--- config.mk ---
export PLATFORM = ihp-sg13g2
export DESIGN_NAME = fp_alu_host
export DESIGN_NICKNAME = d
export VERILOG_FILES = /design/src/rtl/alu_proto_pkg.sv /design/src/rtl/alu_byte_collector.sv /design/src/rtl/fp_alu_host.sv
export SDC_FILE = /design/constraint.sdc
export NUM_CORES = 1
export LEC_CHECK = 0
export BUFFER_PORTS_ARGS = -buffer_cell sg13g2_buf_4
export CELL_PAD_IN_SITES_DETAIL_PLACEMENT = 1
export CELL_PAD_IN_SITES_GLOBAL_PLACEMENT = 1
export CORE_ASPECT_RATIO = 1.1
export CORE_UTILIZATION = 49
export DETAILED_ROUTE_END_ITERATION = 8
export PLACE_DENSITY_LB_ADDON = 0.1
export REMOVE_ABC_BUFFERS = 1
export SLEW_MARGIN = 15
export SYNTH_ARGS = -nofsm -noshare
export SYNTH_HDL_FRONTEND = slang
export SYNTH_SLANG_ARGS = --single-unit
--- constraint.sdc ---
create_clock -name clk -period 3.7 [get_ports clk]
set_input_delay 0.37 -clock clk [delete_from_list [all_inputs] [get_ports clk]]
set_output_delay 0.37 -clock clk [all_outputs]
set_load 0.005 [all_outputs]
--- src/rtl/alu_proto_pkg.sv ---
// Shared protocol definitions for the FP ALU host and the byte-serial ALU
// it drives. The host walks through the states below once per request. The
// ALU is given two operands of OPERAND_BYTES each, sent one byte at a time.
// It returns an OPERAND_BYTES result, also one byte at a time.
package alu_proto_pkg;

  typedef enum logic [2:0] {
    ST_IDLE      = 3'd0,
    ST_START     = 3'd1,
    ST_SEND      = 3'd2,
    ST_WAIT_DONE = 3'd3,
    ST_RECV      = 3'd4,
    ST_RESP      = 3'd5
  } state_e;

  localparam int   OPERAND_BYTES = 4;
  localparam int   SEND_BYTES    = 2 * OPERAND_BYTES;
  localparam logic OP_ADD        = 1'b0;
  localparam logic OP_SUB        = 1'b1;

  // Byte idx of the outgoing operand word, LSB first.
  function automatic logic [7:0] pick_byte(
    input logic [8*SEND_BYTES-1:0]         word,
    input logic [$clog2(SEND_BYTES)-1:0]   idx
  );
    return word[{idx, 3'b000} +: 8];
  endfunction

endpackage

--- src/rtl/alu_byte_collector.sv ---
// Result capture register for the byte-serial ALU.
// Bytes arrive LSB first. Each capture writes the slot under the index
// counter and then advances the counter.
// Ports:
//   clk, rst  - clock, asynchronous active-high reset
//   clr_i     - clear the result register and the index (new transaction)
//   cap_i     - capture byte_i into slot idx_o and advance the index
//   byte_i    - incoming result byte
//   idx_o     - slot that the next capture will write
//   data_o    - assembled result word
module alu_byte_collector
  import alu_proto_pkg::*;
(
  input  logic                              clk,
  input  logic                              rst,
  input  logic                              clr_i,
  input  logic                              cap_i,
  input  logic [7:0]                        byte_i,
  output logic [$clog2(OPERAND_BYTES)-1:0]  idx_o,
  output logic [8*OPERAND_BYTES-1:0]        data_o
);
  localparam int IW = $clog2(OPERAND_BYTES);

  logic [IW-1:0]              idx_q, idx_d;
  logic [8*OPERAND_BYTES-1:0] data_q, data_d;

  always_comb begin
    idx_d  = idx_q;
    data_d = data_q;
    if (clr_i) begin
      idx_d  = '0;
      data_d = '0;
    end else if (cap_i) begin
      data_d[{idx_q, 3'b000} +: 8] = byte_i;
      idx_d                        = idx_q + 1'b1;
    end
  end

  always_ff @(posedge clk or posedge rst) begin
    if (rst) begin
      idx_q  <= '0;
      data_q <= '0;
    end else begin
      idx_q  <= idx_d;
      data_q <= data_d;
    end
  end

  assign idx_o  = idx_q;
  assign data_o = data_q;

endmodule

--- src/rtl/fp_alu_host.sv ---
// Host adapter between a 32-bit FP add/sub request port and a byte-serial ALU.
// Each accepted request follows this sequence:
//   1. Pulse alu_start for one cycle.
//   2. Stream A then B to the ALU, LSB first.
//   3. Wait up to TIMEOUT_CYCLES for alu_done.
//   4. Collect 4 result bytes on consecutive alu_done cycles.
//   5. Hold the response until rsp_ready is sampled high.
// Ports:
//   clk, rst                   - clock, asynchronous active-high reset
//   req_valid/req_ready        - request handshake (ready only in IDLE)
//   req_a, req_b, req_op       - FP32 operands, 0 = add, 1 = subtract
//   rsp_valid/rsp_ready        - response handshake
//   rsp_result, rsp_error      - assembled result, timeout/protocol error flag
//   alu_in, alu_opcode, alu_start - byte bus, opcode and start pulse to ALU
//   alu_out, alu_done          - result byte bus and strobe from ALU
//   busy                       - high whenever a transaction is in flight
module fp_alu_host
  import alu_proto_pkg::*;
#(
  parameter int TIMEOUT_CYCLES = 16
) (
  input  logic        clk,
  input  logic        rst,
  input  logic        req_valid,
  output logic        req_ready,
  input  logic [31:0] req_a,
  input  logic [31:0] req_b,
  input  logic        req_op,
  output logic        rsp_valid,
  input  logic        rsp_ready,
  output logic [31:0] rsp_result,
  output logic        rsp_error,
  output logic [7:0]  alu_in,
  output logic        alu_opcode,
  output logic        alu_start,
  input  logic [7:0]  alu_out,
  input  logic        alu_done,
  output logic        busy
);
  localparam int TW = $clog2(TIMEOUT_CYCLES + 1);
  localparam int SW = $clog2(SEND_BYTES);
  localparam int IW = $clog2(OPERAND_BYTES);

  state_e                     state_q, state_d;
  logic [31:0]                a_q, a_d, b_q, b_d;
  logic                       op_q, op_d;
  logic [SW-1:0]              sidx_q, sidx_d;
  logic [TW-1:0]              tcnt_q, tcnt_d;
  logic                       err_q, err_d;
  logic                       coll_clr, coll_cap;
  logic [IW-1:0]              coll_idx;
  logic [8*OPERAND_BYTES-1:0] coll_data;

  alu_byte_collector u_collector (
    .clk    (clk),
    .rst    (rst),
    .clr_i  (coll_clr),
    .cap_i  (coll_cap),
    .byte_i (alu_out),
    .idx_o  (coll_idx),
    .data_o (coll_data)
  );

  always_ff @(posedge clk or posedge rst) begin
    if (rst) begin
      state_q <= ST_IDLE;
      a_q     <= '0;
      b_q     <= '0;
      op_q    <= 1'b0;
      sidx_q  <= '0;
      tcnt_q  <= '0;
      err_q   <= 1'b0;
    end else begin
      state_q <= state_d;
      a_q     <= a_d;
      b_q     <= b_d;
      op_q    <= op_d;
      sidx_q  <= sidx_d;
      tcnt_q  <= tcnt_d;
      err_q   <= err_d;
    end
  end

  always_comb begin
    state_d  = state_q;
    a_d      = a_q;
    b_d      = b_q;
    op_d     = op_q;
    sidx_d   = sidx_q;
    tcnt_d   = tcnt_q;
    err_d    = err_q;
    coll_clr = 1'b0;
    coll_cap = 1'b0;
    unique case (state_q)
      ST_IDLE: begin
        if (req_valid) begin
          a_d      = req_a;
          b_d      = req_b;
          op_d     = req_op;
          err_d    = 1'b0;
          // The previous result is wiped here so that a timeout reports zero.
          coll_clr = 1'b1;
          state_d  = ST_START;
        end
      end
      ST_START: begin
        sidx_d  = '0;
        state_d = ST_SEND;
      end
      ST_SEND: begin
        if (sidx_q == SW'(SEND_BYTES - 1)) begin
          tcnt_d  = '0;
          state_d = ST_WAIT_DONE;
        end else begin
          sidx_d = sidx_q + 1'b1;
        end
      end
      ST_WAIT_DONE: begin
        if (alu_done) begin
          coll_cap = 1'b1;
          state_d  = ST_RECV;
        end else if (tcnt_q == TW'(TIMEOUT_CYCLES - 1)) begin
          err_d   = 1'b1;
          state_d = ST_RESP;
        end else begin
          tcnt_d = tcnt_q + 1'b1;
        end
      end
      ST_RECV: begin
        // Result bytes must arrive back to back. A gap ends the transaction
        // and the bytes captured so far are kept.
        if (alu_done) begin
          coll_cap = 1'b1;
          if (coll_idx == IW'(OPERAND_BYTES - 1)) state_d = ST_RESP;
        end else begin
          err_d   = 1'b1;
          state_d = ST_RESP;
        end
      end
      ST_RESP: begin
        if (rsp_ready) state_d = ST_IDLE;
      end
      default: state_d = ST_IDLE;
    endcase
  end

  always_comb begin
    req_ready  = (state_q == ST_IDLE);
    busy       = (state_q != ST_IDLE);
    alu_start  = (state_q == ST_START);
    alu_in     = 8'h00;
    if (state_q == ST_SEND) alu_in = pick_byte({b_q, a_q}, sidx_q);
    alu_opcode = 1'b0;
    if (state_q inside {ST_START, ST_SEND, ST_WAIT_DONE, ST_RECV}) alu_opcode = op_q;
    rsp_valid  = (state_q == ST_RESP);
    rsp_result = rsp_valid ? coll_data : 32'h0;
    rsp_error  = rsp_valid & err_q;
  end

endmodule

==> results_dict.tcl, run 1 <==
set metrics [dict create \
    layout_commonest_cell "buf_4" \
    cts_hold_buf 0 \
    worstSetupPathType "reg2out" \
    p_per_area_nw_per_um2 388 \
    worstPathRequired_ps 3330 \
    routed_wl_mm 20.2 \
    die_y_um 184 \
    grt_use_total_pct 8.99 \
    rows 39 \
    maxSlewHeadroom_pct 65.6 \
    antenna_found_initial 0 \
    coreArea_um2 20000 \
    drv_slew 0 \
    irDropWorstVdd_mv 4.20 \
    clock_latency_ps 300 \
    overflow 0 \
    syn_area_um2 9940 \
    clkSlewWorstSetupHoldPaths_ps 30 \
    num-fill-cells 1138 \
    via_per_inst 6.20 \
    nNetsFinal 687 \
    portBuffers 123 \
    syn-mean-instance-area_um2 22.2 \
    ios 124 \
    worstPathArrival_ps 1750 \
    place_hpwl_mm 15.9 \
    violations "fanout limit" \
    period_share_pct 57.2 \
    place.gp.congestion 0.526 \
    antenna_cells 0 \
    cts_buffers 17 \
    synth-seq-cells 111 \
    layout_common_cells "buf_4 (123), dfrbpq_1 (111), mux2_1 (96), and2_1 (75), buf_1 (53)" \
    drv_fanout 1 \
    path_delay_family "buffers and inverters" \
    area_delta_synth_final_pct 25.5 \
    firstDrtPassIters 4 \
    drc_errors 0 \
    grt_max_degree 17 \
    first_global_vias 4387 \
    cts.sinks 111 \
    min_period_ps 2120 \
    hold_violations 0 \
    leakage_nw 522 \
    initial_utilization_pct 49.8 \
    cts_setup_buffers 0 \
    synth_cell_types 27 \
    cp-start-kind "flip-flop" \
    via_count 3769 \
    final_core_util_pct 62.5 \
    slowest_delay_ps 270 \
    endpoint_kind "output port" \
    fin_skew_ps 4.01 \
    wire_per_inst_um 33.2 \
    cts_root_buffer "buf_8" \
    setup_violations 0 \
    crit_buf_inv 5 \
    cp_cell_sequence "nor2b_1, and2_1, buf_1, buf_1, buf_1, buf_1, and2_1, buf_4" \
    maxCapViolCount 0 \
    cts_tree "built" \
    synth_warnings 1 \
    ys.flop_type "dfrbpq_1" \
    tns_ps 0 \
    cts_max_path_buffers 2 \
    h-tree-depth 4 \
    die_w_um 171 \
    tap_cells 0 \
    ys_seq_area_share_pct 54.7 \
    worst_slew_pin_slew_ps 862 \
    cp_max_fo 8 \
    dieArea_um2 31500 \
    fmax_mhz 473 \
    rsz0062_at_grt "no" \
    ctsResizeCount 0 \
    cpMostUsedCell "buf_1" \
    outcome "finished, violations left" \
    critPathSlowestCell "dfrbpq_1" \
    drtIter0Drc 139 \
    grt_pass1_wl_mm 31.6 \
    hp-class "in2reg" \
    drtAntennaViolNets 0 \
    syn_inst 448 \
    drive_gt1_share_pct 23.5 \
]
## metrics by stage
step | instances | setup slack, ps | hold WS, ps | total power, mW | area, µm²
after detailed placement | 590 | 1820 | 310 | 3.89 | 11700
after global placement | 590 | 1910 | 294 | 3.83 | 11700
after global routing | 608 | 1430 | 223 | 5.07 | 12500
after CTS | 608 | 1560 | 245 | 4.89 | 12500
final | 608 | 1580 | 258 | 4.84 | 12500
after floorplan | 414 | 1220 | 266 | 3.46 | 9540
## cell type report
cell class / count / area (µm²) / area share [%]
multi-input cells: 292 / 4040 / 32.4
clock inverters: 1 / 5.44 / 0.0437
clock buffers: 17 / 749 / 6.01
repair buffers: 176 / 2170 / 17.4
flip-flops and latches: 111 / 5440 / 43.6
inverters: 11 / 59.9 / 0.480
## synthesized netlist by cell type (all sizes together), types with 5 or more instances
| master | instances | area share (%) |
|---|---|---|
| o21ai | 11 | 1.0 |
| dfrbpq | 111 | 55 |
| a21o | 11 | 1.4 |
| nor2 | 6 | 0.47 |
| nand2 | 15 | 1.1 |
| mux2 | 96 | 18 |
| a21oi | 15 | 1.4 |
| and2 | 75 | 6.8 |
| nor2b | 12 | 1.1 |
| mux4 | 16 | 6.1 |
| nand3 | 5 | 0.46 |
| inv | 11 | 0.60 |
| buf | 34 | 4.0 |
| nor3 | 9 | 0.97 |
## final timing paths
path | startpoint | to | slack, ps | depth (start not counted)
hold / removal | req_op | op_q$_DFFE_PP0P_ | 260 | 3
hold reg to reg | tcnt_q[2]$_DFFE_PP0P_ | tcnt_q[2]$_DFFE_PP0P_ | 310 | 2
min in group asynchronous | rst | u_collector.data_o[15]$_DFFE_PP0P_ | 390 | 2
setup reg to reg | state_q[2]$_DFFE_PP0P_ | u_collector.data_o[20]$_DFFE_PP0P_ | 1840 | 5
setup / recovery | state_q[0]$_DFFE_PP0P_ | rsp_result[11] | 1580 | 8
max in group asynchronous | rst | a_q[11]$_DFFE_PP0P_ | 2290 | 7
## power by group
group	internal [mW]	switching, mW
Sequential	2.34	0.214
Clock	0.648	0.330
Combinational	0.813	0.497
## per-layer routing
metal / vias to the layer above / routed length (µm) / share of wire, % / global-route usage (%)
Metal5: - / 0 / 0 / 0
Metal4: 0 / 174 / 0.86 / 0
Metal3: 32 / 8840 / 44 / 13.9
Metal2: 1769 / 11200 / 55 / 23.0
Metal1: 1968 / - / - / -
## worst register-to-register path: cells and delay by family (launching register included)
kind | cells | stage delay, ps
buffers and inverters | 1 | 150
AO/OA/AOI/OAI | 1 | 190
AND/OR/NAND/NOR | 2 | 900
flip-flops | 1 | 190
multiplexers | 1 | 300
## sequential cells by signal, indices dropped and copies added (netlist names)
signal / count
tcnt_q: 5
u_collector.data_o: 32
a_q: 32
op_q: 1
state_q: 3
err_q: 1
b_q: 32
sidx_q: 3
u_collector.idx_o: 2
## kinds of logic after synthesis
logic type | after synthesis | synth area share [%]
buf+inv | 45 | 4.58
compound gates | 42 | 4.36
flops | 111 | 54.7
simple gates | 138 | 12.7
mux | 112 | 23.7
Power figures use the tool's default switching activity.
==> run 2, diff against run 1 <==
--- a/config.mk
+++ b/config.mk
@@ -9,7 +9,7 @@
 export CELL_PAD_IN_SITES_DETAIL_PLACEMENT = 1
 export CELL_PAD_IN_SITES_GLOBAL_PLACEMENT = 1
 export CORE_ASPECT_RATIO = 1.1
-export CORE_UTILIZATION = 49
+export CORE_UTILIZATION = 41
 export DETAILED_ROUTE_END_ITERATION = 8
 export PLACE_DENSITY_LB_ADDON = 0.1
 export REMOVE_ABC_BUFFERS = 1
==> constraint.sdc (replaced) <==
create_clock -name clk -period 1.92 [get_ports clk]
set_input_delay 0.192 -clock clk [delete_from_list [all_inputs] [get_ports clk]]
set_output_delay 0.192 -clock clk [all_outputs]
set_load 0.005 [all_outputs]
==> results_dict.tcl, run 2 (synthesis gave the netlist of run 1 again) <==
set metrics [dict create \
    outcome "finished, violations left" \
    violations "fanout limit" \
    via_per_inst 5.99 \
    gr-usage-metal3_pct 11.8 \
    period_share_pct 90.6 \
    portBuffers 123 \
    die_w_um 183 \
    via_count 3694 \
    leakage_nw 736 \
    drv_fanout 1 \
    first_global_vias 4275 \
    wire_per_inst_um 32.2 \
    p_per_area_nw_per_um2 743 \
    clkSlewWorstSetupHoldPaths_ps 30 \
    overflow 0 \
    pwr-share-comb_pct 27.1 \
    hp-start "req_op" \
    min_period_ps 1740 \
    p_sw_share_pct 21.3 \
    drive_gt1_share_pct 24.1 \
    critPathSlowestCell "nor3_2" \
    grt_use_total_pct 7.51 \
    layout_common_cells "buf_4 (123), dfrbpq_1 (111), mux2_1 (96), and2_1 (75), buf_1 (56)" \
    clock_latency_ps 300 \
    antenna_found_initial 0 \
    cp-start-kind "flip-flop" \
    hold_violations 0 \
    cts_hold_buf 0 \
    r2r-start "state_q[1]$_DFFE_PP0P_" \
    grt_pass1_wl_mm 30.5 \
    maxSlewHeadroom_pct 83.9 \
    worst_slew_pin_slew_ps 404 \
    firstDrtPassIters 4 \
    cp_cell_sequence "buf_1, nand2b_1, nor3_2, a21o_1, buf_4" \
    coreArea_um2 23500 \
    drc_errors 0 \
    tns_ps 0 \
    ctsResizeCount 0 \
    seqPwrFrac_pct 52.7 \
    p_int_mw 7.33 \
    cts_max_path_buffers 2 \
    worstPathArrival_ps 1550 \
    ios 124 \
    h-tree-depth 4 \
    dieArea_um2 36400 \
    setup_violations 0 \
    rows 42 \
    cts_root_buffer "buf_8" \
    metal4_usage_pct 0 \
    maxCapViolCount 0 \
    dp_cells 599 \
    fin_skew_ps 4.57 \
    endpoint_kind "output port" \
    area_delta_synth_final_pct 26.2 \
    die_y_um 198 \
    power_mw 9.32 \
    routed_wl_mm 19.9 \
    place.gp.congestion 0.540 \
    rsz0062_at_grt "no" \
    instances_no_fill 617 \
    cts.sinks 111 \
    drtAntennaViolNets 0 \
    place_hpwl_mm 15.8 \
    irDropWorstVdd_mv 6.41 \
    netSwitchingPower_mw 1.98 \
    grt_max_degree 17 \
    tap_cells 0 \
    drtIter0Drc 177 \
    worstPathRequired_ps 1730 \
    cp_max_fo 8 \
    initial_utilization_pct 42.3 \
    antenna_cells 0 \
    grt.busiest_layer "Metal2" \
    cts_buffers 17 \
    layout_commonest_cell "buf_4" \
    hp-class "in2reg" \
    worstSetupPathType "reg2out" \
    drv_slew 0 \
    nNetsFinal 696 \
    num-fill-cells 1430 \
    cts_tree "built" \
    slowest_delay_ps 350 \
    metal2_usage_pct 19.0 \
    cp-startpoint "state_q[1]$_DFFE_PP0P_" \
    p_clk_share_pct 20.2 \
    cts_setup_buffers 0 \
    fmax_mhz 575 \
    final_core_util_pct 53.4 \
]
-- run 2: cell types whose count changed in the layout (fill, tap and decap cells not counted) --
cell | before | now
buf_2 | 0 | 6
buf_1 | 53 | 56
-- run 2: through the flow --
step	hold slack (ps)	setup slack [ps]	cell area, µm²
2_1_floorplan	266	-385	9540
3_3_place_gp	287	464	11800
3_5_place_dp	306	396	11800
4_1_cts	48.8	135	12500
5_1_grt	57.9	29.1	12500
6_report	63.7	180	12500
-- run 2: worst paths after layout --
path                                                 endpoint  slack [ps]  cells after the start
max                                                 alu_in[5]         180                      5
min                                          op_q$_DFFE_PP0P_          60                      3
max reg2reg                 u_collector.data_o[6]$_DFFE_PP0P_         390                      5
min reg2reg                                  op_q$_DFFE_PP0P_         310                      2
max in group asynchronous                 a_q[31]$_DFFE_PP0P_        1040                      5
min in group asynchronous  u_collector.data_o[15]$_DFFE_PP0P_         250                      2
-- run 2: layout make-up --
class	count	area [µm²]	share of cell area, %
flip-flops and latches	111	5440	43.4
multi-input cells	292	4040	32.2
repair buffers	185	2250	17.9
clock buffers	17	749	5.97
inverters	11	59.9	0.477
clock inverters	1	5.44	0.0434
-- run 2: layer usage --
metal,wire length (µm),vias up
Metal5,0,-
Metal2,10800,1676
Metal1,-,1994
Metal3,8940,24
Metal4,134,0
-- run 2: power by group through the flow --
stage               Combinational [mW]  Sequential, mW  Clock, mW
floorplan                         1.76            4.90          0
global placement                  2.49            4.93          0
detailed placement                2.55            4.95          0
CTS                               2.57            4.93       1.92
global route                      2.76            5.00       2.00
finish                            2.53            4.91       1.88
-- run 2: worst max-delay path, delay by kind of cell, from the launching register on --
family	cells	cell delay, ps
AND/OR/NAND/NOR	2	490
buffers and inverters	2	280
flip-flops	1	260
AO/OA/AOI/OAI	1	230
==> run 3, diff against run 2 <==
--- a/config.mk
+++ b/config.mk
@@ -11,6 +11,7 @@
 export CORE_ASPECT_RATIO = 1.1
 export CORE_UTILIZATION = 41
 export DETAILED_ROUTE_END_ITERATION = 8
+export MAX_ROUTING_LAYER = Metal4
 export PLACE_DENSITY_LB_ADDON = 0.1
 export REMOVE_ABC_BUFFERS = 1
 export SLEW_MARGIN = 15
==> results_dict.tcl, run 3 (synthesis gave the netlist of run 1 again) <==
set metrics [dict create \
    dp_cells 599 \
    worst_slew_pin_slew_ps 377 \
    pwr-share-comb_pct 27.1 \
    place.gp.congestion 0.676 \
    cts_tree "built" \
    p_int_mw 7.33 \
    hold_violations 0 \
    grt_use_total_pct 10.4 \
    fin_skew_ps 4.87 \
    worstPathRequired_ps 1730 \
    ctsResizeCount 0 \
    hp-class "in2reg" \
    worstPathArrival_ps 1540 \
    cts_root_buffer "buf_8" \
    die_y_um 198 \
    drtAntennaViolNets 0 \
    hp-start "req_op" \
    firstDrtPassIters 4 \
    cts_hold_buf 0 \
    dieArea_um2 36400 \
    setup_violations 0 \
    overflow 0 \
    die_w_um 183 \
    worstSetupPathType "reg2out" \
    h-tree-depth 4 \
    drive_gt1_share_pct 24.1 \
    first_global_vias 4294 \
    drv_fanout 1 \
    portBuffers 123 \
    grt_pass1_wl_mm 30.5 \
    place_hpwl_mm 15.8 \
    reg2reg_slack_ps 400 \
    leakage_nw 736 \
    wire_per_inst_um 32.1 \
    min_period_ps 1730 \
    maxCapViolCount 0 \
    layout_commonest_cell "buf_4" \
    reg2reg_to "u_collector.data_o[6]$_DFFE_PP0P_" \
    cts_max_path_buffers 2 \
    endpoint_kind "output port" \
    fin_hold_ws_ps 62.7 \
    cts_setup_buffers 0 \
    netSwitchingPower_mw 1.98 \
    cts.sinks 111 \
    violations "fanout limit" \
    outcome "finished, violations left" \
    cp_max_fo 8 \
    nNetsFinal 696 \
    setup_slack_ps 191 \
    grt_max_degree 17 \
    drv_slew 0 \
    initial_utilization_pct 42.3 \
    via_per_inst 6.01 \
    routed_wl_mm 19.8 \
    whs_path_depth 3 \
    tap_cells 0 \
    coreArea_um2 23500 \
    pre_cts_slack_ps 396 \
    final_core_util_pct 53.4 \
    p_per_area_nw_per_um2 743 \
    ios 124 \
    irDropWorstVdd_mv 6.42 \
    rows 42 \
    cp-start-kind "flip-flop" \
    clock_latency_ps 300 \
    antenna_cells 0 \
    clkSlewWorstSetupHoldPaths_ps 30 \
    num-fill-cells 1430 \
    layout_common_cells "buf_4 (123), dfrbpq_1 (111), mux2_1 (96), and2_1 (75), buf_1 (56)" \
    period_share_pct 90.1 \
    maxSlewHeadroom_pct 85.0 \
    cts_buffers 17 \
    fmax_mhz 578 \
    rsz0062_at_grt "no" \
    p_sw_share_pct 21.3 \
    seqPwrFrac_pct 52.7 \
    instances_no_fill 617 \
    tns_ps 0 \
    antenna_found_initial 0 \
    r2r_cells 5 \
    p_clk_share_pct 20.2 \
    drtIter0Drc 158 \
    via_count 3711 \
    area_delta_synth_final_pct 26.2 \
    r2r-start "state_q[1]$_DFFE_PP0P_" \
    drc_errors 0 \
    worstHoldEndpoint "op_q$_DFFE_PP0P_" \
]
run 3: cell counts in the layout (fill, tap and decap cells not counted):
No cell type changed its count.
run 3: cell type report:
type                    instances  area (µm²)  share of cell area (%)
inverters                      11        59.9                   0.477
clock buffers                  17         749                    5.97
multi-input cells             292        4040                    32.2
flip-flops and latches        111        5440                    43.4
repair buffers                185        2250                    17.9
clock inverters                 1        5.44                  0.0434
run 3: power groups by stage:
stage / Combinational [mW] / Sequential [mW] / Clock, mW
2_1_floorplan: 1.76 / 4.90 / 0
4_1_cts: 2.57 / 4.93 / 1.92
6_report: 2.53 / 4.91 / 1.88
3_3_place_gp: 2.49 / 4.93 / 0
5_1_grt: 2.76 / 5.00 / 2.00
3_5_place_dp: 2.55 / 4.95 / 0
run 3: layer usage:
layer	routed length (µm)	part of all wire [%]	up-vias	global-route usage [%]
Metal3	8890	45	25	11.8
Metal2	10600	54	1692	19.0
Metal1	-	-	1994	-
Metal5	0	0	-	-
Metal4	296	1.5	0	0
run 3: worst max path at each step:
| stage | startpoint | to | cells past startpoint |
|---|---|---|---|
| after CTS | state_q[0]$_DFFE_PP0P_ | rsp_result[2] | 6 |
| after global placement | state_q[2]$_DFFE_PP0P_ | a_q[5]$_DFFE_PP0P_ | 5 |
| final | state_q[0]$_DFFE_PP0P_ | rsp_result[2] | 6 |
| after global routing | state_q[0]$_DFFE_PP0P_ | rsp_result[2] | 6 |
| after floorplan | rst | a_q[0]$_DFFE_PP0P_ | 1 |
| after detailed placement | state_q[1]$_DFFE_PP0P_ | u_collector.data_o[2]$_DFFE_PP0P_ | 5 |
run 3: worst max-delay path, stage by stage (launching register included):
cell	delay [ps]
dfrbpq_1	280
buf_1	180
nor2b_1	150
and2_1	220
buf_1	190
and2_1	130
buf_4	90
run 3: stage by stage:
stage | instance area [µm²] | power [mW]
final | 12500 | 9.32
after CTS | 12500 | 9.41
after global routing | 12500 | 9.76
after global placement | 11800 | 7.41
after floorplan | 9540 | 6.66
after detailed placement | 11800 | 7.50
